<file path="src/rtl/spi_mult_slave.sv">
// rtl/spi_mult_slave.sv - SPI slave that multiplies two received operands and returns the product next frame
module spi_mult_slave #(
    parameter int W    = 4,
    parameter bit CPOL = 1'b0,
    parameter bit CPHA = 1'b0
) (
    input  logic           CLK,
    input  logic           RST_N,
    input  logic           SCK,
    input  logic           SSEL,
    input  logic           MOSI,
    output logic           MISO,
    output logic           MISO_OE,
    output logic [2*W-1:0] PROD,
    output logic           PROD_VALID,
    output logic           FRAME_ERR
);

    localparam int N  = 2 * W;
    localparam int CW = $clog2(N + 1);

    // Sample on rising SCK when CPOL==CPHA, otherwise on falling SCK.
    localparam bit SAMPLE_ON_RISE = (CPOL == CPHA);

    typedef enum logic [1:0] {
        IDLE = 2'd0,
        RECV = 2'd1,
        DONE = 2'd2
    } state_t;

    logic sck_meta, sck_sync, sck_prev;
    logic ssel_meta, ssel_sync, ssel_prev;
    logic mosi_meta, mosi_sync;
    logic [1:0] prime;
    logic armed;

    state_t         state;
    logic [CW-1:0]  bit_cnt;
    logic [N-1:0]   rx;
    logic [N-1:0]   tx_hold;
    logic [N-1:0]   tx_shift;
    logic [N-1:0]   prod_q;
    logic           prod_valid_q;
    logic           frame_err_q;
    logic           miso_q;
    logic           first_shift;
    logic           calc_pending;

    logic sck_rise, sck_fall, sample_edge, shift_edge;
    logic ssel_fall, ssel_rise;
    logic [N-1:0] a_ext, b_ext, product;

    // Two-flop synchronisers plus one history flop per input for edge detection.
    always_ff @(posedge CLK or negedge RST_N) begin
        if (!RST_N) begin
            sck_meta  <= CPOL;
            sck_sync  <= CPOL;
            sck_prev  <= CPOL;
            ssel_meta <= 1'b1;
            ssel_sync <= 1'b1;
            ssel_prev <= 1'b1;
            mosi_meta <= 1'b0;
            mosi_sync <= 1'b0;
        end else begin
            sck_meta  <= SCK;
            sck_sync  <= sck_meta;
            sck_prev  <= sck_sync;
            ssel_meta <= SSEL;
            ssel_sync <= ssel_meta;
            ssel_prev <= ssel_sync;
            mosi_meta <= MOSI;
            mosi_sync <= mosi_meta;
        end
    end

    // After reset a frame may only start once SSEL has genuinely been seen high,
    // so a slave select still held low across reset release is not taken as a new frame.
    always_ff @(posedge CLK or negedge RST_N) begin
        if (!RST_N) begin
            prime <= 2'b00;
            armed <= 1'b0;
        end else begin
            prime <= {prime[0], 1'b1};
            if (prime[1] && ssel_sync) begin
                armed <= 1'b1;
            end
        end
    end

    assign sck_rise    = sck_sync & ~sck_prev;
    assign sck_fall    = ~sck_sync & sck_prev;
    assign sample_edge = SAMPLE_ON_RISE ? sck_rise : sck_fall;
    assign shift_edge  = SAMPLE_ON_RISE ? sck_fall : sck_rise;
    assign ssel_fall   = ssel_prev & ~ssel_sync & armed;
    assign ssel_rise   = ~ssel_prev & ssel_sync;

    assign a_ext   = {{W{1'b0}}, rx[N-1:W]};
    assign b_ext   = {{W{1'b0}}, rx[W-1:0]};
    assign product = a_ext * b_ext;

    // Frame state machine: receive 2W bits, multiply, and stage the product for the next frame.
    always_ff @(posedge CLK or negedge RST_N) begin
        if (!RST_N) begin
            state        <= IDLE;
            bit_cnt      <= '0;
            rx           <= '0;
            tx_hold      <= '0;
            tx_shift     <= '0;
            prod_q       <= '0;
            prod_valid_q <= 1'b0;
            frame_err_q  <= 1'b0;
            miso_q       <= 1'b0;
            first_shift  <= 1'b0;
            calc_pending <= 1'b0;
        end else begin
            prod_valid_q <= 1'b0;
            frame_err_q  <= 1'b0;
            calc_pending <= 1'b0;

            if (calc_pending) begin
                prod_q       <= product;
                tx_hold      <= product;
                prod_valid_q <= 1'b1;
            end

            case (state)
                IDLE: begin
                    if (ssel_fall && !ssel_rise) begin
                        state       <= RECV;
                        bit_cnt     <= '0;
                        tx_shift    <= tx_hold;
                        miso_q      <= tx_hold[N-1];
                        first_shift <= 1'b1;
                    end
                end
                RECV: begin
                    if (ssel_rise) begin
                        state <= IDLE;
                        if (bit_cnt != '0) begin
                            frame_err_q <= 1'b1;
                        end
                    end else if (sample_edge) begin
                        rx      <= {rx[N-2:0], mosi_sync};
                        bit_cnt <= bit_cnt + 1'b1;
                        if (bit_cnt == CW'(N - 1)) begin
                            state        <= DONE;
                            calc_pending <= 1'b1;
                            miso_q       <= 1'b0;
                        end
                    end else if (shift_edge) begin
                        first_shift <= 1'b0;
                        if (!(CPHA && first_shift)) begin
                            tx_shift <= {tx_shift[N-2:0], 1'b0};
                            miso_q   <= tx_shift[N-2];
                        end
                    end
                end
                DONE: begin
                    miso_q <= 1'b0;
                    if (ssel_rise) begin
                        state <= IDLE;
                    end
                end
                default: begin
                    state <= IDLE;
                end
            endcase
        end
    end

    assign MISO       = miso_q;
    assign MISO_OE    = ~ssel_sync;
    assign PROD       = prod_q;
    assign PROD_VALID = prod_valid_q;
    assign FRAME_ERR  = frame_err_q;

endmodule

</file>
<file path="config.mk">
export PLATFORM = asap7
export DESIGN_NAME = spi_mult_slave
export DESIGN_NICKNAME = d
export VERILOG_FILES = /design/src/rtl/spi_mult_slave.sv
export SDC_FILE = /design/constraint.sdc
export NUM_CORES = 1
export LEC_CHECK = 0
export ABC_CLOCK_PERIOD_IN_PS = 535
export BUFFER_PORTS_ARGS = -buffer_cell BUFx2_ASAP7_75t_R
export CAP_MARGIN = 25
export CORE_AREA = 1 1 9.3 9.5
export CORNER = TC
export DETAILED_ROUTE_END_ITERATION = 8
export DIE_AREA = 0 0 10.3 10.5
export PLACE_DENSITY_LB_ADDON = 0.3
export SLEW_MARGIN = 20
export SYNTH_ARGS = -nofsm -noshare
export SYNTH_HDL_FRONTEND = slang
export SYNTH_SLANG_ARGS = --single-unit
export TNS_END_PERCENT = 20
</file>
<file path="constraint.sdc">
# times in ps, capacitances in fF
create_clock -name CLK -period 535 [get_ports CLK]
set_clock_uncertainty 5 [all_clocks]
set_input_delay 53.5 -clock CLK [delete_from_list [all_inputs] [get_ports CLK]]
set_output_delay 53.5 -clock CLK [all_outputs]
set_load 0.5 [all_outputs]
</file>
<file path="asap7_excerpts/config.mk">
# Some lines of asap7/config.mk
# A value set with ?= is a default, which the design's own settings replace.
export DONT_USE_CELLS          = *x1p*_ASAP7* *xp*_ASAP7*
export DONT_USE_CELLS          += SDF* ICG*
export PLACE_DENSITY ?= 0.60
export MIN_ROUTING_LAYER       ?= M2
export MIN_CLK_ROUTING_LAYER   ?= M4
export MAX_ROUTING_LAYER       ?= M7
</file>
<file path="asap7_excerpts/tech.lef">
# Some lines of asap7/lef/asap7_tech_1x_201209.lef
LAYER M2
  TYPE ROUTING ;
  DIRECTION HORIZONTAL ;
  WIDTH 0.018 ;
  PITCH 0.045 0.036 ;
END M2
LAYER M3
  TYPE ROUTING ;
  DIRECTION VERTICAL ;
  PITCH 0.036 ;
  WIDTH 0.018 ;
END M3
LAYER M4
  TYPE ROUTING ;
  DIRECTION HORIZONTAL ;
  PITCH 0.048 ;
  WIDTH 0.024 ;
END M4
LAYER M5
  TYPE ROUTING ;
  DIRECTION VERTICAL ;
  PITCH 0.048 ;
  WIDTH 0.024 ;
END M5
LAYER M6
  TYPE ROUTING ;
  DIRECTION HORIZONTAL ;
  PITCH 0.064 ;
  WIDTH 0.032 ;
END M6
LAYER M7
  TYPE ROUTING ;
  DIRECTION VERTICAL ;
  PITCH 0.064 ;
  WIDTH 0.032 ;
  TYPE ROUTING ;
  DIRECTION VERTICAL ;
END M7
# Some lines of asap7/lef/asap7sc7p5t_28_R_1x_220121a.lef
SITE asap7sc7p5t
  CLASS CORE ;
  SIZE 0.054 BY 0.270 ;
END asap7sc7p5t
</file>
<file path="asap7_excerpts/setRC.tcl">
# Some lines of asap7/setRC.tcl
# kohm/um and fF/um, for estimates until the routed wires are extracted.
set_layer_rc -layer M2 -resistance 4.62311E-02 -capacitance 1.84542E-01
set_layer_rc -layer M3 -resistance 3.63251E-02 -capacitance 1.53955E-01
set_layer_rc -layer M4 -resistance 2.03083E-02 -capacitance 1.89434E-01
set_layer_rc -layer M5 -resistance 1.93005E-02 -capacitance 1.71593E-01
set_layer_rc -layer M6 -resistance 1.18619E-02 -capacitance 1.76146E-01
set_layer_rc -layer M7 -resistance 1.25311E-02 -capacitance 1.47030E-01
set_wire_rc -signal -resistance 3.23151E-02 -capacitance 1.73323E-01
set_wire_rc -clock -resistance 5.13971E-02 -capacitance 1.44549E-01
</file>
<file path="asap7_excerpts/cells.lib">
/* Excerpt of the cell library that the flow read, with its values unchanged. Cells: for some kinds
   of gate, the type with the most total area after synthesis (run 1). Some cells of the worst setup
   path after synthesis (run 1) are included. Some of that path's arcs have their delay table, with
   only the index points near the path's slews and loads. Where several tables fit an arc's edges,
   the slowest sets its delay; tables that set no delay on this path are left out. All files have
   the units and conditions of the first. Everything else is left out. */
/* asap7/lib/NLDM/asap7sc7p5t_AO_RVT_TT_nldm_211120.lib.gz */
library (asap7sc7p5t_AO_RVT_TT_nldm_211120) {
  delay_model : table_lookup;
  capacitive_load_unit (1,ff);
  leakage_power_unit : "1pW";
  time_unit : "1ps";
  voltage_unit : "1V";
  input_threshold_pct_fall : 50;
  input_threshold_pct_rise : 50;
  nom_temperature : 25;
  nom_voltage : 0.7;
  output_threshold_pct_fall : 50;
  output_threshold_pct_rise : 50;
  slew_lower_threshold_pct_fall : 10;
  slew_lower_threshold_pct_rise : 10;
  slew_upper_threshold_pct_fall : 90;
  slew_upper_threshold_pct_rise : 90;
  operating_conditions (PVT_0P7V_25C) {
    process : 1;
    temperature : 25;
    voltage : 0.7;
  }
  lu_table_template (delay_template_7x7_x1) {
    variable_1 : input_net_transition;
    variable_2 : total_output_net_capacitance;
  }
  cell (AO21x1_ASAP7_75t_R) {
    area : 0.08748;
    leakage_power () {
      value : 121.333;
    }
    pin (Y) {
      direction : output;
      function : "(A1 * A2) + (B)";
    }
    pin (A1) {
      direction : input;
      capacitance : 0.556025;
      rise_capacitance : 0.556025;
      fall_capacitance : 0.547479;
    }
    pin (A2) {
      direction : input;
      capacitance : 0.57002;
      rise_capacitance : 0.57002;
      fall_capacitance : 0.56961;
    }
    pin (B) {
      direction : input;
      capacitance : 0.570737;
      rise_capacitance : 0.56451;
      fall_capacitance : 0.570737;
    }
  }
  cell (AO32x1_ASAP7_75t_R) {
    area : 0.11664;
    pin (Y) {
      direction : output;
      function : "(A1 * A2 * A3) + (B1 * B2)";
      timing () {
        related_pin : "B1";
        timing_sense : positive_unate;
        timing_type : combinational;
        when : "(A1 * A2 * !A3 * B2)";
        cell_fall (delay_template_7x7_x1) {
          index_1 ("5, 10, 20");
          index_2 ("0.72, 1.44");
          values ( \
            "28.1341, 31.5512", \
            "29.5465, 33.0748", \
            "32.463, 35.9005" \
          );
        }
      }
    }
    pin (A1) {
      direction : input;
      capacitance : 0.502399;
      rise_capacitance : 0.498511;
      fall_capacitance : 0.502399;
    }
    pin (A2) {
      direction : input;
      capacitance : 0.416872;
      rise_capacitance : 0.416872;
      fall_capacitance : 0.413182;
    }
    pin (A3) {
      direction : input;
      capacitance : 0.465327;
      rise_capacitance : 0.465327;
      fall_capacitance : 0.461051;
    }
    pin (B1) {
      direction : input;
      capacitance : 0.443051;
      rise_capacitance : 0.443051;
      fall_capacitance : 0.443037;
    }
    pin (B2) {
      direction : input;
      capacitance : 0.401133;
      rise_capacitance : 0.401133;
      fall_capacitance : 0.395474;
    }
  }
}
/* asap7/lib/NLDM/asap7sc7p5t_INVBUF_RVT_TT_nldm_220122.lib.gz */
library (asap7sc7p5t_INVBUF_RVT_TT_nldm_211120) {
  lu_table_template (delay_template_7x7_x1) {
    variable_1 : input_net_transition;
    variable_2 : total_output_net_capacitance;
  }
  cell (BUFx3_ASAP7_75t_R) {
    area : 0.08748;
    pin (Y) {
      direction : output;
      function : "A";
      timing () {
        related_pin : "A";
        timing_sense : positive_unate;
        timing_type : combinational;
        cell_fall (delay_template_7x7_x1) {
          index_1 ("20, 40, 80");
          index_2 ("5.76, 11.52");
          values ( \
            "27.9728, 34.4761", \
            "34.4179, 41.1153", \
            "43.3931, 50.3196" \
          );
        }
      }
    }
    pin (A) {
      direction : input;
      capacitance : 0.62959;
      rise_capacitance : 0.62959;
      fall_capacitance : 0.629566;
    }
  }
  cell (INVx1_ASAP7_75t_R) {
    area : 0.04374;
    leakage_power () {
      value : 51.1588;
    }
    pin (Y) {
      direction : output;
      function : "!A";
    }
    pin (A) {
      direction : input;
      capacitance : 0.619928;
      rise_capacitance : 0.619928;
      fall_capacitance : 0.619647;
    }
  }
}
/* asap7/lib/NLDM/asap7sc7p5t_SEQ_RVT_TT_nldm_220123.lib */
library (asap7sc7p5t_SEQ_RVT_TT_nldm_220123) {
  lu_table_template (delay_template_7x7) {
    variable_1 : input_net_transition;
    variable_2 : total_output_net_capacitance;
  }
  cell (DFFASRHQNx1_ASAP7_75t_R) {
    area : 0.37908;
    leakage_power () {
      value : 288.555;
    }
    pin (QN) {
      direction : output;
      function : "IQN";
      timing () {
        related_pin : "CLK";
        timing_sense : non_unate;
        timing_type : rising_edge;
        cell_fall (delay_template_7x7) {
          index_1 ("5, 10");
          index_2 ("0.72, 1.44, 2.88, 5.76");
          values ( \
            "52.3163, 58.133, 67.2161, 80.6453", \
            "54.0278, 59.8579, 68.9454, 82.3745" \
          );
        }
      }
    }
    pin (CLK) {
      direction : input;
      capacitance : 0.462899;
      rise_capacitance : 0.462899;
      fall_capacitance : 0.461096;
    }
    pin (D) {
      direction : input;
      capacitance : 0.561679;
      rise_capacitance : 0.561679;
      fall_capacitance : 0.558755;
    }
    pin (RESETN) {
      direction : input;
      capacitance : 0.73979;
      rise_capacitance : 0.73979;
      fall_capacitance : 0.737324;
    }
    pin (SETN) {
      direction : input;
      capacitance : 1.07945;
      rise_capacitance : 1.07724;
      fall_capacitance : 1.07945;
    }
    ff (IQN,IQNN) {
      clear : "!SETN";
      clocked_on : "CLK";
      next_state : "!D";
      preset : "!RESETN";
    }
  }
}
/* asap7/lib/NLDM/asap7sc7p5t_SIMPLE_RVT_TT_nldm_211120.lib.gz */
library (asap7sc7p5t_SIMPLE_RVT_TT_nldm_211120) {
  lu_table_template (delay_template_7x7_x1) {
    variable_1 : input_net_transition;
    variable_2 : total_output_net_capacitance;
  }
  cell (FAx1_ASAP7_75t_R) {
    area : 0.20412;
    pin (CON) {
      direction : output;
      function : "(!A * !B) + (!A * !CI) + (!B * !CI)";
      timing () {
        related_pin : "B";
        timing_sense : negative_unate;
        timing_type : combinational;
        when : "(!A * CI)";
        cell_rise (delay_template_7x7_x1) {
          index_1 ("10, 20, 40");
          index_2 ("1.44, 2.88");
          values ( \
            "27.8644, 39.2851", \
            "31.0582, 42.4856", \
            "37.3889, 48.8179" \
          );
        }
      }
    }
    pin (SN) {
      direction : output;
      function : "(A * B * !CI) + (A * !B * CI) + (!A * B * CI) + (!A * !B * !CI)";
    }
    pin (A) {
      direction : input;
      capacitance : 1.82696;
      rise_capacitance : 1.82329;
      fall_capacitance : 1.82696;
    }
    pin (B) {
      direction : input;
      capacitance : 1.99671;
      rise_capacitance : 1.99586;
      fall_capacitance : 1.99671;
    }
    pin (CI) {
      direction : input;
      capacitance : 1.49446;
      rise_capacitance : 1.4923;
      fall_capacitance : 1.49446;
    }
  }
  cell (NOR2x1_ASAP7_75t_R) {
    area : 0.08748;
    pin (Y) {
      direction : output;
      function : "(!A * !B)";
      timing () {
        related_pin : "A";
        timing_sense : negative_unate;
        timing_type : combinational;
        cell_rise (delay_template_7x7_x1) {
          index_1 ("20, 40, 80");
          index_2 ("0.72, 1.44");
          values ( \
            "13.4771, 16.6966", \
            "16.7342, 20.6124", \
            "20.8504, 25.9927" \
          );
        }
      }
    }
    pin (A) {
      direction : input;
      capacitance : 1.00136;
      rise_capacitance : 0.963743;
      fall_capacitance : 1.00136;
    }
    pin (B) {
      direction : input;
      capacitance : 1.01718;
      rise_capacitance : 1.01718;
      fall_capacitance : 1.01471;
    }
  }
  cell (XNOR2x2_ASAP7_75t_R) {
    area : 0.16038;
    pin (Y) {
      direction : output;
      function : "(A * B) + (!A * !B)";
      timing () {
        related_pin : "B";
        timing_sense : negative_unate;
        timing_type : combinational;
        when : "!A";
        cell_rise (delay_template_7x7_x1) {
          index_1 ("5, 10, 20");
          index_2 ("1.44, 2.88");
          values ( \
            "28.2009, 31.5034", \
            "29.7374, 33.0178", \
            "32.7222, 36.0274" \
          );
        }
      }
    }
    pin (A) {
      direction : input;
      capacitance : 0.972655;
      rise_capacitance : 0.968393;
      fall_capacitance : 0.972655;
    }
    pin (B) {
      direction : input;
      capacitance : 0.940348;
      rise_capacitance : 0.940348;
      fall_capacitance : 0.83577;
    }
  }
}
</file>
# [After elaboration in Yosys (flattened, before gate mapping)]
# Index checks and enable logic that the tools add are counted.
[op_classes] n_div=0 shift=0 reduce_logical=12 n_mul=1 eq_ne=13 bitwise_logic=10 n_addsub=1 mux=29 n_lt_le_gt_ge=0
[op_table] cell="$mux 7" count=4
[op_table] cell="$pmux 7 s2" count=1
[op_table] cell="$mux 1" count=13
[op_table] cell="$mux 4" count=3
[op_table] cell="$ne 2x2->1 const B" count=6
[op_table] cell="$ne 3x3->1 const B" count=4
[op_table] cell="$mux 2" count=5
[op_table] cell="$reduce_and 5->1" count=2
[op_table] cell="$mul 4x4->8" count=1
[op_table] cell="$pmux 4 s2" count=1
[op_table] cell="$reduce_and 4->1" count=2
[op_table] cell="$pmux 2 s3" count=1
[op_table] cell="$and 1x1->1" count=5
[op_table] cell="$not 1->1" count=5
[op_table] cell="$add 4x1->4 const B" count=1
[op_table] cell="$eq 4x3->1 const B" count=1
[op_table] cell="$reduce_bool 4->1" count=1
[op_table] cell="$pmux 1 s3" count=1
[op_table] cell="$reduce_and 3->1" count=1
[op_table] cell="$reduce_bool 3->1" count=1
[op_table] cell="$eq 2x1->1 const B" count=1
[op_table] cell="$eq 2x2->1 const B" count=1
[op_table] cell="$logic_and 1x1->1" count=2
[op_table] cell="$logic_not 2->1" count=1
[op_table] cell="2 further kinds" count=2
[totals] ram_bits=0 in_bits=5 out_inout_bits=12 latchBits=0 mem_count=0 mem_bits_ro=0 elab_cells=85 reg_bits=44

# [Longest topological paths before layout]
# Gate-level depths: netlist (run 1).
[logic_depth] depth_word=6 ltp_mapped=12

# [Worst setup path after synthesis (run 1)]
# OpenSTA, ideal clock, no wires.
[synth_path] path_type="reg-to-reg" from="register rx[2]" to="register prod_q[6], in the netlist PROD[6]" setup_ps=19.6 arrival_ps=429.7 path_stages_with_launch=13 synth_period_minus_slack_ps=454.3 setup_slack_ps=80.7 cell_sequence="DFFASRHQNx1 BUFx3 NOR2x1 XNOR2x2 XNOR2x2 FAx1 INVx1 FAx1 INVx1 MAJx2 AO32x1 XOR2x2 AO21x1"
[synth_between] elab_chain_cells=1
[synth_lines] element="start: declaration" line="39" rtl="logic [N-1:0] rx;"
[synth_lines] element="start signal: assignment" line="143" rtl="rx <= {rx[N-2:0], mosi_sync};"
[synth_lines] element="$mul 4x4->8" line="99" rtl="assign product = a_ext * b_ext;"
[synth_lines] element="end signal: assignment" line="121" rtl="prod_q <= product;"
[synth_lines] element="end: declaration" line="42" rtl="logic [N-1:0] prod_q;"
# No other way between the ends.
# A chain may end at the register's enable or synchronous reset.

# [Final worst setup path (run 1)]
[layout_path] from="register rx[4]" to="register prod_q[6], in the netlist PROD[6]"
# Same word-level chain as after synthesis.

# [The excerpt's cells in the synthesized netlist (run 1)]
[synth_cell_usage] lib_cell="DFFASRHQNx1" count=44 area_um2=16.680
[synth_cell_usage] lib_cell="AO21x1" count=27 area_um2=2.362
[synth_cell_usage] lib_cell="INVx1" count=42 area_um2=1.837
[synth_cell_usage] lib_cell="NOR2x1" count=15 area_um2=1.312
[synth_cell_usage] lib_cell="XNOR2x2" count=7 area_um2=1.123
[synth_cell_usage] lib_cell="FAx1" count=3 area_um2=0.612
[synth_cell_usage] lib_cell="BUFx3" count=5 area_um2=0.437
[synth_cell_usage] lib_cell="AO32x1" count=3 area_um2=0.350
[synth_cell_usage] lib_cell="other types (28)" count=116 area_um2=11.956
[synth_cell_usage] lib_cell="total" count=262 area_um2=36.669

# [Worst setup path after synthesis (run 1), arc by arc]
# OpenSTA, ideal clock, no wires.
[synth_path_start] path_type="reg-to-reg" launch_clk_at_ps=0.0
[synth_path_arcs] lib_cell="DFFASRHQNx1" arc="CLK -> QN" edges="rise -> fall" input_transition_ps=0.0 load_fF=2.69 cell_delay_ps=64.3
[synth_path_arcs] lib_cell="BUFx3" arc="A -> Y" edges="fall -> fall" input_transition_ps=36.8 load_fF=7.72 cell_delay_ps=35.7
[synth_path_arcs] lib_cell="NOR2x1" arc="A -> Y" edges="fall -> rise" input_transition_ps=22.3 load_fF=0.94 cell_delay_ps=14.9
[synth_path_arcs] lib_cell="XNOR2x2" arc="B -> Y" edges="rise -> fall" input_transition_ps=16.1 load_fF=0.84 cell_delay_ps=35.7
[synth_path_arcs] lib_cell="XNOR2x2" arc="B -> Y" edges="fall -> rise" input_transition_ps=10.0 load_fF=1.49 cell_delay_ps=29.8
[synth_path_arcs] lib_cell="FAx1" arc="CI -> CON" edges="rise -> fall" input_transition_ps=12.8 load_fF=3.07 cell_delay_ps=30.5
[synth_path_arcs] lib_cell="FAx1" arc="CON -> SN" edges="fall -> rise" input_transition_ps=51.5 load_fF=0.62 cell_delay_ps=22.9
[synth_path_arcs] lib_cell="INVx1" arc="A -> Y" edges="rise -> fall" input_transition_ps=33.5 load_fF=2.89 cell_delay_ps=22.6
[synth_path_arcs] lib_cell="FAx1" arc="B -> CON" edges="fall -> rise" input_transition_ps=26.3 load_fF=2.61 cell_delay_ps=42.3
[synth_path_arcs] lib_cell="INVx1" arc="A -> Y" edges="rise -> fall" input_transition_ps=65.1 load_fF=1.13 cell_delay_ps=19.0
[synth_path_arcs] lib_cell="MAJx2" arc="B -> Y" edges="fall -> fall" input_transition_ps=21.6 load_fF=0.44 cell_delay_ps=30.9
[synth_path_arcs] lib_cell="AO32x1" arc="B1 -> Y" edges="fall -> fall" input_transition_ps=9.3 load_fF=0.96 cell_delay_ps=30.6
[synth_path_arcs] lib_cell="XOR2x2" arc="B -> Y" edges="fall -> rise" input_transition_ps=13.5 load_fF=0.57 cell_delay_ps=33.2
[synth_path_arcs] lib_cell="AO21x1" arc="A2 -> Y" edges="rise -> rise" input_transition_ps=9.0 load_fF=0.56 cell_delay_ps=17.3
[synth_path_end] arrival_ps=429.7 required_time_ps=510.4 setup_slack_ps=80.7

==> flow_summary.json, run 1 <==
{
  "hp-class": "primary input to flip-flop",
  "crit_path_start_kind": "flip-flop",
  "ys_seq_area_share_pct": 45.5,
  "dp.cells": 373,
  "path_class": "flip-flop to flip-flop",
  "min_period_over_period_pct": 84.8,
  "netlist_instances": 262,
  "fin_util_pct": 60.4,
  "fill_cells": 393,
  "p_leak_nw": 27.4,
  "wl_m3_um": 317,
  "drt-pass1-iter-count": 2,
  "grt_usage_pct": 6.81,
  "viasPerCell": 6.18,
  "port_buffers": 16,
  "grt_pass1_wl_um": 970,
  "min_from": "SCK",
  "dieArea_um2": 108,
  "hold_viol": 0,
  "drive_gt1_share_pct": 29.8,
  "r2r_start": "rx[4]",
  "mostFrequentLayoutCells": "TIEHIx1, DFFASRHQNx1, INVx1",
  "start_util_pct": 53.0,
  "grt_pass1_vias": 2220,
  "final_cells": 387,
  "power_density_nw_per_um2": 14300,
  "critPathRequiredTime_ps": 569,
  "clock_path_buffers": 2,
  "crit_path_end_kind": "flip-flop",
  "rsz0062_at_grt": "false",
  "core_area_um2": 69.2,
  "vias": 2392,
  "setup_viol": 0,
  "yosysWarnings": 1,
  "worstMarginPinSlew_ps": 193,
  "synth_seq_cells": 44,
  "io_pins": 17,
  "slew_headroom_pct": 39.6,
  "drc": 0,
  "synth.avg_cell_area_um2": 0.140,
  "drt-initial-drc-count": 38,
  "wire_per_inst_um": 1.48,
  "ant_nets": 0,
  "clockRootBuffer": "BUFx2",
  "numClockSinks": 44,
  "ctsHtreeMaxLevel": 2,
  "status": "completed",
  "die_x_um": 10.3,
  "wl_m2_um": 203,
  "m4_length_um": 40,
  "rrSetupSlack_ps": 81,
  "postCtsSetupRepairBufs": 0,
  "cts_tree": "done",
  "fmax_mhz": 2200,
  "netlist_area_um2": 36.7,
  "stdcell_area_um2": 41.8,
  "syn2layout_area_growth_pct": 14.0,
  "hpwl_um": 438,
  "slew_viol_final": 0,
  "routabilityCongestion": 0.570,
  "clock_latency_ps": 57,
  "wirelength_um": 572,
  "gr-total-overflow": 0,
  "placementRows": 31,
  "setup_tns_ps": 0,
  "peakVddDrop_uv": 4240,
  "antenna_cells": 0,
  "grt_max_degree": 45,
  "finish.net_count": 332,
  "dpl_cell_area_um2": 40.6,
  "crit_start": "rx[4]",
  "cts.clk_slew.worst_paths_ps": 44,
  "worstPathArrival_ps": 488,
  "final_common_cell": "TIEHIx1",
  "die_h_um": 10.5,
  "numCtsBuffers": 5,
  "final.min_clock_period_ps": 454,
  "maxCapViolCount": 0,
  "synth_cell_types": 36,
  "cp_max_fo": 10
}
[state kept, by name (all words and copies together), names as in the netlist, 2 cells and up]
name,flops
PROD,8
rx,8
tx_shift,7
bit_cnt,4
prime,2
state,2
[final timing paths]
kind / depth (start not counted) / end
setup / recovery: 10 / PROD[6]
hold / removal: 3 / sck_meta
setup reg to reg: 10 / PROD[6]
hold reg to reg: 1 / mosi_sync
max in group asynchronous: 1 / ssel_prev
min in group asynchronous: 1 / armed
[metal layers]
layer  vias to the layer above  GRT usage (%)  share of wire, %
M5                           0           1.60               1.9
M4                          13           1.54               7.0
M1                         931              -                 -
M6                           0              0                 0
M3                         108           15.6                55
M7                           -              0                 0
M2                        1340           14.2                35
[worst max-delay path: stages, from the launching register on]
cell	delay (ps)
DFFASRHQNx1	101
OR2x2	40
XNOR2x2	31
FAx1	56
INVx1	24
FAx1	45
INVx1	21
MAJx2	32
AO32x1	31
XOR2x2	34
AO21x1	18
[synth_stat cells]
cell type	number	share of area (%)
AO221x1	2	0.80
OR4x1	4	1.1
AOI211x1	1	0.48
AOI22x1	1	0.40
BUFx2	8	1.6
BUFx4f	1	0.32
DFFASRHQNx1	44	45
AO22x1	1	0.36
AND5x1	2	0.64
NAND2x1	10	2.4
BUFx6f	1	0.40
FAx1	3	1.7
XNOR2x2	7	3.1
AND2x2	20	4.8
OR3x1	6	1.4
NOR2x2	1	0.40
AO33x2	1	0.40
OAI22x1	1	0.40
BUFx3	5	1.2
OA22x2	1	0.40
OR2x2	6	1.4
XOR2x2	2	0.87
AO32x1	3	0.95
OR2x4	1	0.32
AND3x1	4	0.95
TIEHIx1	1	0.12
AOI21x1	6	1.9
OA211x2	9	2.9
NOR2x1	15	3.6
OA21x2	13	3.6
MAJx2	2	0.72
AND4x1	3	0.83
XNOR2x1	1	0.48
INVx1	42	5.0
OAI21x1	7	2.2
AO21x1	27	6.4
[kinds of logic after synthesis]
family | share of synthesized area [%]
compound gates | 21.2
xor+xnor | 4.41
fa+ha+maj | 2.39
buf+inv | 8.51
flops | 45.5
other cells | 0.119
simple gates | 17.9
[where the power goes]
group          switching, mW  total [mW]  leakage, nW  internal (mW)
clock network         0.0325      0.0502        0.784         0.0177
registers             0.0235       0.127         7.30          0.103
logic                  0.204       0.420         19.4          0.216
total                  0.260       0.597         27.4          0.337
[final cells by class]
| type | instances | area [um^2] | area share (%) |
|---|---|---|---|
| flip-flops and latches | 44 | 16.7 | 39.9 |
| tie cells | 45 | 1.97 | 4.71 |
| well taps | 62 | 1.81 | 4.33 |
| multi-input cells | 160 | 16.8 | 40.3 |
| repair buffers | 26 | 1.95 | 4.68 |
| inverters | 42 | 1.84 | 4.40 |
| clock buffers | 6 | 0.539 | 1.29 |
| clock inverters | 2 | 0.175 | 0.419 |
[per-stage QoR]
stage | power [mW] | worst slack [ps] | hold slack [ps]
2_1_floorplan | 0.519 | 80.7 | 21.8
3_3_place_gp | 0.541 | 94.4 | 41.7
3_5_place_dp | 0.548 | 88.7 | 42.5
4_1_cts | 0.597 | 79.4 | 16.1
5_1_grt | 0.620 | 64.1 | 13.6
6_report | 0.597 | 81.3 | 17.0
[what timing repair did]
action | 4_1_cts | 5_1_grt
resized for setup | 0 | 0
hold buffers | 6 | 0
endpoints found under the hold margin | 3 | 0
Power figures use the tool's default switching activity.
==> inputs of run 2 (changes only) <==
- ABC_CLOCK_PERIOD_IN_PS: 535 -> 410
- clock period: 535 -> 410 ps (I/O delays scaled with it)
==> run 2 against run 1 <==
  * Clock-buffer cell count shrank 1
  * Combinational power grew 47%
  * Clock power grew 24%
  * Routed wire length shrank 2.1%
  * Cell area grew 3.1%
  * Sequential share of layout area shrank 1.2 points
  * Core utilization grew 1.9 points
  * Global-route usage grew 0.089 points
  * Sequential power grew 21%
  * Non-clock buffer count grew 16
  * Critical path type unchanged
==> flow_summary.json, run 2 (synthesis results as in run 1) <==
{
  "grt_pass1_vias": 2309,
  "clock_path_buffers": 2,
  "routabilityCongestion": 0.562,
  "cp_max_fo": 3,
  "placementRows": 31,
  "clockRootBuffer": "BUFx2",
  "grt_usage_pct": 6.90,
  "numCtsBuffers": 5,
  "peakVddDrop_uv": 5580,
  "slowest_stage": "DFFASRHQNx1",
  "cts.clk_slew.worst_paths_ps": 47,
  "drc": 0,
  "power_density_nw_per_um2": 19300,
  "total_power_mw": 0.833,
  "critPathRequiredTime_ps": 448,
  "dieArea_um2": 108,
  "finalWorstSetupSlack_ps": 1.90,
  "drive_gt1_share_pct": 33.1,
  "hold_viol": 0,
  "min_period_over_period_pct": 99.5,
  "worstMarginPinSlew_ps": 189,
  "ant_nets": 0,
  "hpwl_um": 427,
  "wire_per_inst_um": 1.39,
  "clock_latency_ps": 59,
  "antenna_cells": 0,
  "mostFrequentLayoutCells": "TIEHIx1, DFFASRHQNx1, INVx1",
  "maxCapViolCount": 0,
  "grt_max_degree": 45,
  "slew_viol_final": 0,
  "fmax_mhz": 2450,
  "vias": 2411,
  "slew_headroom_pct": 41.1,
  "ctsResizeCount": 0,
  "status": "completed",
  "m4_usage_pct": 1.80,
  "busiest_layer": "M3",
  "core_area_um2": 69.2,
  "cts_tree": "done",
  "pre_cts_slack_ps": 0.979,
  "drt-pass1-iter-count": 2,
  "gr-total-overflow": 0,
  "cp_cell_sequence": "OR2x2 -> XNOR2x2 -> XNOR2x2 -> FAx1 -> INVx1 -> FAx1 -> NOR2x1 -> OR3x1 -> AO32x1 -> XOR2x2 -> AO21x1",
  "die_h_um": 10.5,
  "wirelength_um": 560,
  "drt-initial-drc-count": 56,
  "cp_slowest_stage_delay_ps": 68,
  "die_x_um": 10.3,
  "final.min_clock_period_ps": 408,
  "grtUsagem3_pct": 15.5,
  "hp-class": "primary input to flip-flop",
  "numClockSinks": 44,
  "crit_path_end_kind": "flip-flop",
  "crit_path_start_kind": "flip-flop",
  "rsz0062_at_grt": "true",
  "port_buffers": 16,
  "setup_viol": 0,
  "io_pins": 17,
  "grtUsagem2_pct": 14.5,
  "grt_pass1_wl_um": 994,
  "worstPathArrival_ps": 446,
  "p_leak_nw": 29.2,
  "path_class": "flip-flop to flip-flop",
  "start_util_pct": 53.0,
  "final_common_cell": "TIEHIx1",
  "finish.net_count": 348,
  "ctsHtreeMaxLevel": 2,
  "viasPerCell": 5.98,
  "syn2layout_area_growth_pct": 17.5
}
-- run 2: cell types whose count changed in the layout (fill, tap and decap cells not counted) --
cell,before,now
BUFx2,27,29
BUFx3,4,18
BUFx8,1,0
INVx3,0,1
INVx4,2,1
INVx6,0,1
-- run 2: layout make-up --
cell class	count	area, um^2
clock buffers	5	0.365
clock inverters	3	0.277
fillers	389	26.1
inverters	42	1.84
multi-input cells	160	16.8
flip-flops and latches	44	16.7
well taps	62	1.81
tie cells	45	1.97
repair buffers	42	3.32
-- run 2: timing repair --
item | 4_1_cts | 5_1_grt
hold buffers | 6 | 2
pin swaps | 9 | 6
endpoints found under the setup margin | 1 | 4
setup buffers | 2 | 2
cloned | 0 | 0
endpoints found under the hold margin | 3 | 2
-- run 2: routing by layer --
layer / wire, um / up-vias
M5: 10 / 0
M1: - / 962
M4: 33 / 13
M6: 0 / 0
M3: 306 / 79
M7: 0 / -
M2: 208 / 1357
-- run 2: worst max-delay path, delay by kind of cell (launching register included) --
kind	cells	cell delay [ps]
AOI/OAI and AO/OA	2	49
and+or+nand+nor	3	75
adders and majority gates	2	76
DFF	1	68
buffers and inverters	1	22
xor gates and xnor gates	3	98
-- run 2: where the power goes --
group | total [mW] | internal, mW | switching (mW)
clock network | 0.0623 | 0.0166 | 0.0457
registers | 0.154 | 0.134 | 0.0201
logic | 0.616 | 0.331 | 0.285
-- run 2: per-stage QoR --
step	util (%)	TNS [ps]	instance area [um^2]	std cells	hold WS, ps
global placement	60.0	0	41.5	383	41.4
detailed placement	60.0	0	41.5	383	41.5
finish	62.3	0	43.1	403	2.63
floorplan	-	-36.2	38.7	306	9.33
CTS	61.8	-7.92	42.8	399	1.92
global route	62.3	-20.0	43.1	403	0.389
-- run 2: final timing paths --
check                           startpoint   endpoint  slack [ps]  depth (start not counted)
worst max-delay path                 rx[6]    PROD[6]           2                         11
max in group asynchronous            RST_N  ssel_meta         312                          1
worst max register to register       rx[6]    PROD[6]           2                         11
worst min-delay path                  SSEL  ssel_meta           3                          3
worst min register to register   mosi_meta  mosi_sync          38                          1
min in group asynchronous            RST_N    PROD[2]           9                          1
==> inputs of run 3 (changes only) <==
- SETUP_SLACK_MARGIN: not set -> 5.0
==> run 3 against run 2 <==
  * Worst setup slack is the same
  * Cell count is the same
  * Combinational power is essentially flat
  * Sequential power is essentially flat
  * First-iteration DRC count is the same
  * Flip-flop and latch count is the same
  * Critical path type unchanged
  * Largest cell class unchanged
==> flow_summary.json, run 3 (synthesis results as in run 1) <==
{
  "status": "completed",
  "r2r_start": "rx[6]",
  "clock_path_buffers": 2,
  "die_h_um": 10.5,
  "crit_path_end_kind": "flip-flop",
  "worstPathArrival_ps": 446,
  "placementRows": 31,
  "hold_viol": 0,
  "final.min_clock_period_ps": 408,
  "fmax_mhz": 2450,
  "numCtsBuffers": 5,
  "clock_latency_ps": 59,
  "die_x_um": 10.3,
  "hpwl_um": 427,
  "port_buffers": 16,
  "p_leak_nw": 29.2,
  "cp_max_fo": 3,
  "start_util_pct": 53.0,
  "slew_headroom_pct": 41.1,
  "numClockSinks": 44,
  "hp-class": "primary input to flip-flop",
  "gr-total-overflow": 0,
  "setup_tns_ps": 0,
  "wirelength_um": 560,
  "maxCapViolCount": 0,
  "final_cells": 403,
  "hold_depth": 3,
  "peakVddDrop_uv": 5580,
  "grt_pass1_wl_um": 994,
  "rrSetupSlack_ps": 2,
  "grt_max_degree": 45,
  "min_from": "SSEL",
  "drive_gt1_share_pct": 33.1,
  "drt-pass1-iter-count": 2,
  "slew_viol_final": 0,
  "wire_per_inst_um": 1.39,
  "grt_usage_pct": 6.90,
  "ant_nets": 0,
  "rsz0062_at_grt": "true",
  "crit_path_start_kind": "flip-flop",
  "power_density_nw_per_um2": 19300,
  "ctsResizeCount": 0,
  "cts_tree": "done",
  "min_period_over_period_pct": 99.5,
  "dieArea_um2": 108,
  "dpl_cell_area_um2": 41.5,
  "finish.net_count": 348,
  "final_common_cell": "TIEHIx1",
  "setup_viol": 0,
  "viasPerCell": 5.98,
  "antenna_cells": 0,
  "dp.cells": 383,
  "holdPathEnd": "ssel_meta",
  "fin_util_pct": 62.3,
  "vias": 2411,
  "grt_pass1_vias": 2308,
  "io_pins": 17,
  "cts.clk_slew.worst_paths_ps": 47,
  "mostFrequentLayoutCells": "TIEHIx1, DFFASRHQNx1, INVx1",
  "core_area_um2": 69.2,
  "clockRootBuffer": "BUFx2",
  "worstMarginPinSlew_ps": 189,
  "routabilityCongestion": 0.562,
  "drc": 0,
  "syn2layout_area_growth_pct": 17.5,
  "total_power_mw": 0.833,
  "r2r-end": "PROD[6]",
  "stdcell_area_um2": 43.1,
  "ctsHtreeMaxLevel": 2,
  "drt-initial-drc-count": 56,
  "reg2regPathDepth": 11,
  "critPathRequiredTime_ps": 448,
  "path_class": "flip-flop to flip-flop"
}
[run 3: worst max-delay path by stage]
stage / start / to / depth (start not counted) / slack (ps)
after global routing: rx[6] / PROD[6] / 11 / -13
after CTS: rx[1] / PROD[6] / 11 / -5
after global placement: rx[6] / PROD[6] / 11 / 8
after detailed placement: rx[6] / PROD[6] / 11 / 1
final: rx[6] / PROD[6] / 11 / 2
after floorplan: rx[6] / PROD[6] / 12 / -36
[run 3: timing repair]
action	4_1_cts	5_1_grt
setup buffers	2	2
hold buffers	6	2
pin swaps	9	6
hold endpoints to repair	3	2
setup endpoints to repair	1	4
[run 3: per-layer routing]
metal  vias up  wire (um)  GRT usage [%]  share of wire, %
M6           0          0              0                 0
M1         962          -              -                 -
M5           0         10           1.60               1.8
M3          79        306           15.5                55
M2        1357        208           14.5                37
M7           -          0              0                 0
M4          13         33           1.80               5.9
[run 3: power by group]
group	leakage, nW	total, mW	switching [mW]	internal [mW]
logic	21.2	0.616	0.285	0.331
clock network	0.674	0.0623	0.0457	0.0166
registers	7.30	0.154	0.0201	0.134
total	29.2	0.833	0.351	0.482
[run 3: final cells by class]
class | count | area, um^2
fill | 389 | 26.1
multi-input combinational | 160 | 16.8
sequential | 44 | 16.7
timing repair buffer | 42 | 3.32
tie | 45 | 1.97
inverter | 42 | 1.84
tap | 62 | 1.81
clock buffer | 5 | 0.365
clock inverter | 3 | 0.277
[run 3: metrics by stage]
stage	setup WS, ps	hold slack [ps]
after detailed placement	0.979	41.5
final	1.90	2.63
after CTS	-5.32	1.92
after global routing	-13.3	0.389
after global placement	8.47	41.4
after floorplan	-36.2	9.33
[run 3: critical path, cell delays in order, from the launching register on]
cell	delay [ps]
DFFASRHQNx1	68
OR2x2	29
XNOR2x2	29
XNOR2x2	36
FAx1	37
INVx1	22
FAx1	39
NOR2x1	18
OR3x1	28
AO32x1	31
XOR2x2	33
AO21x1	18
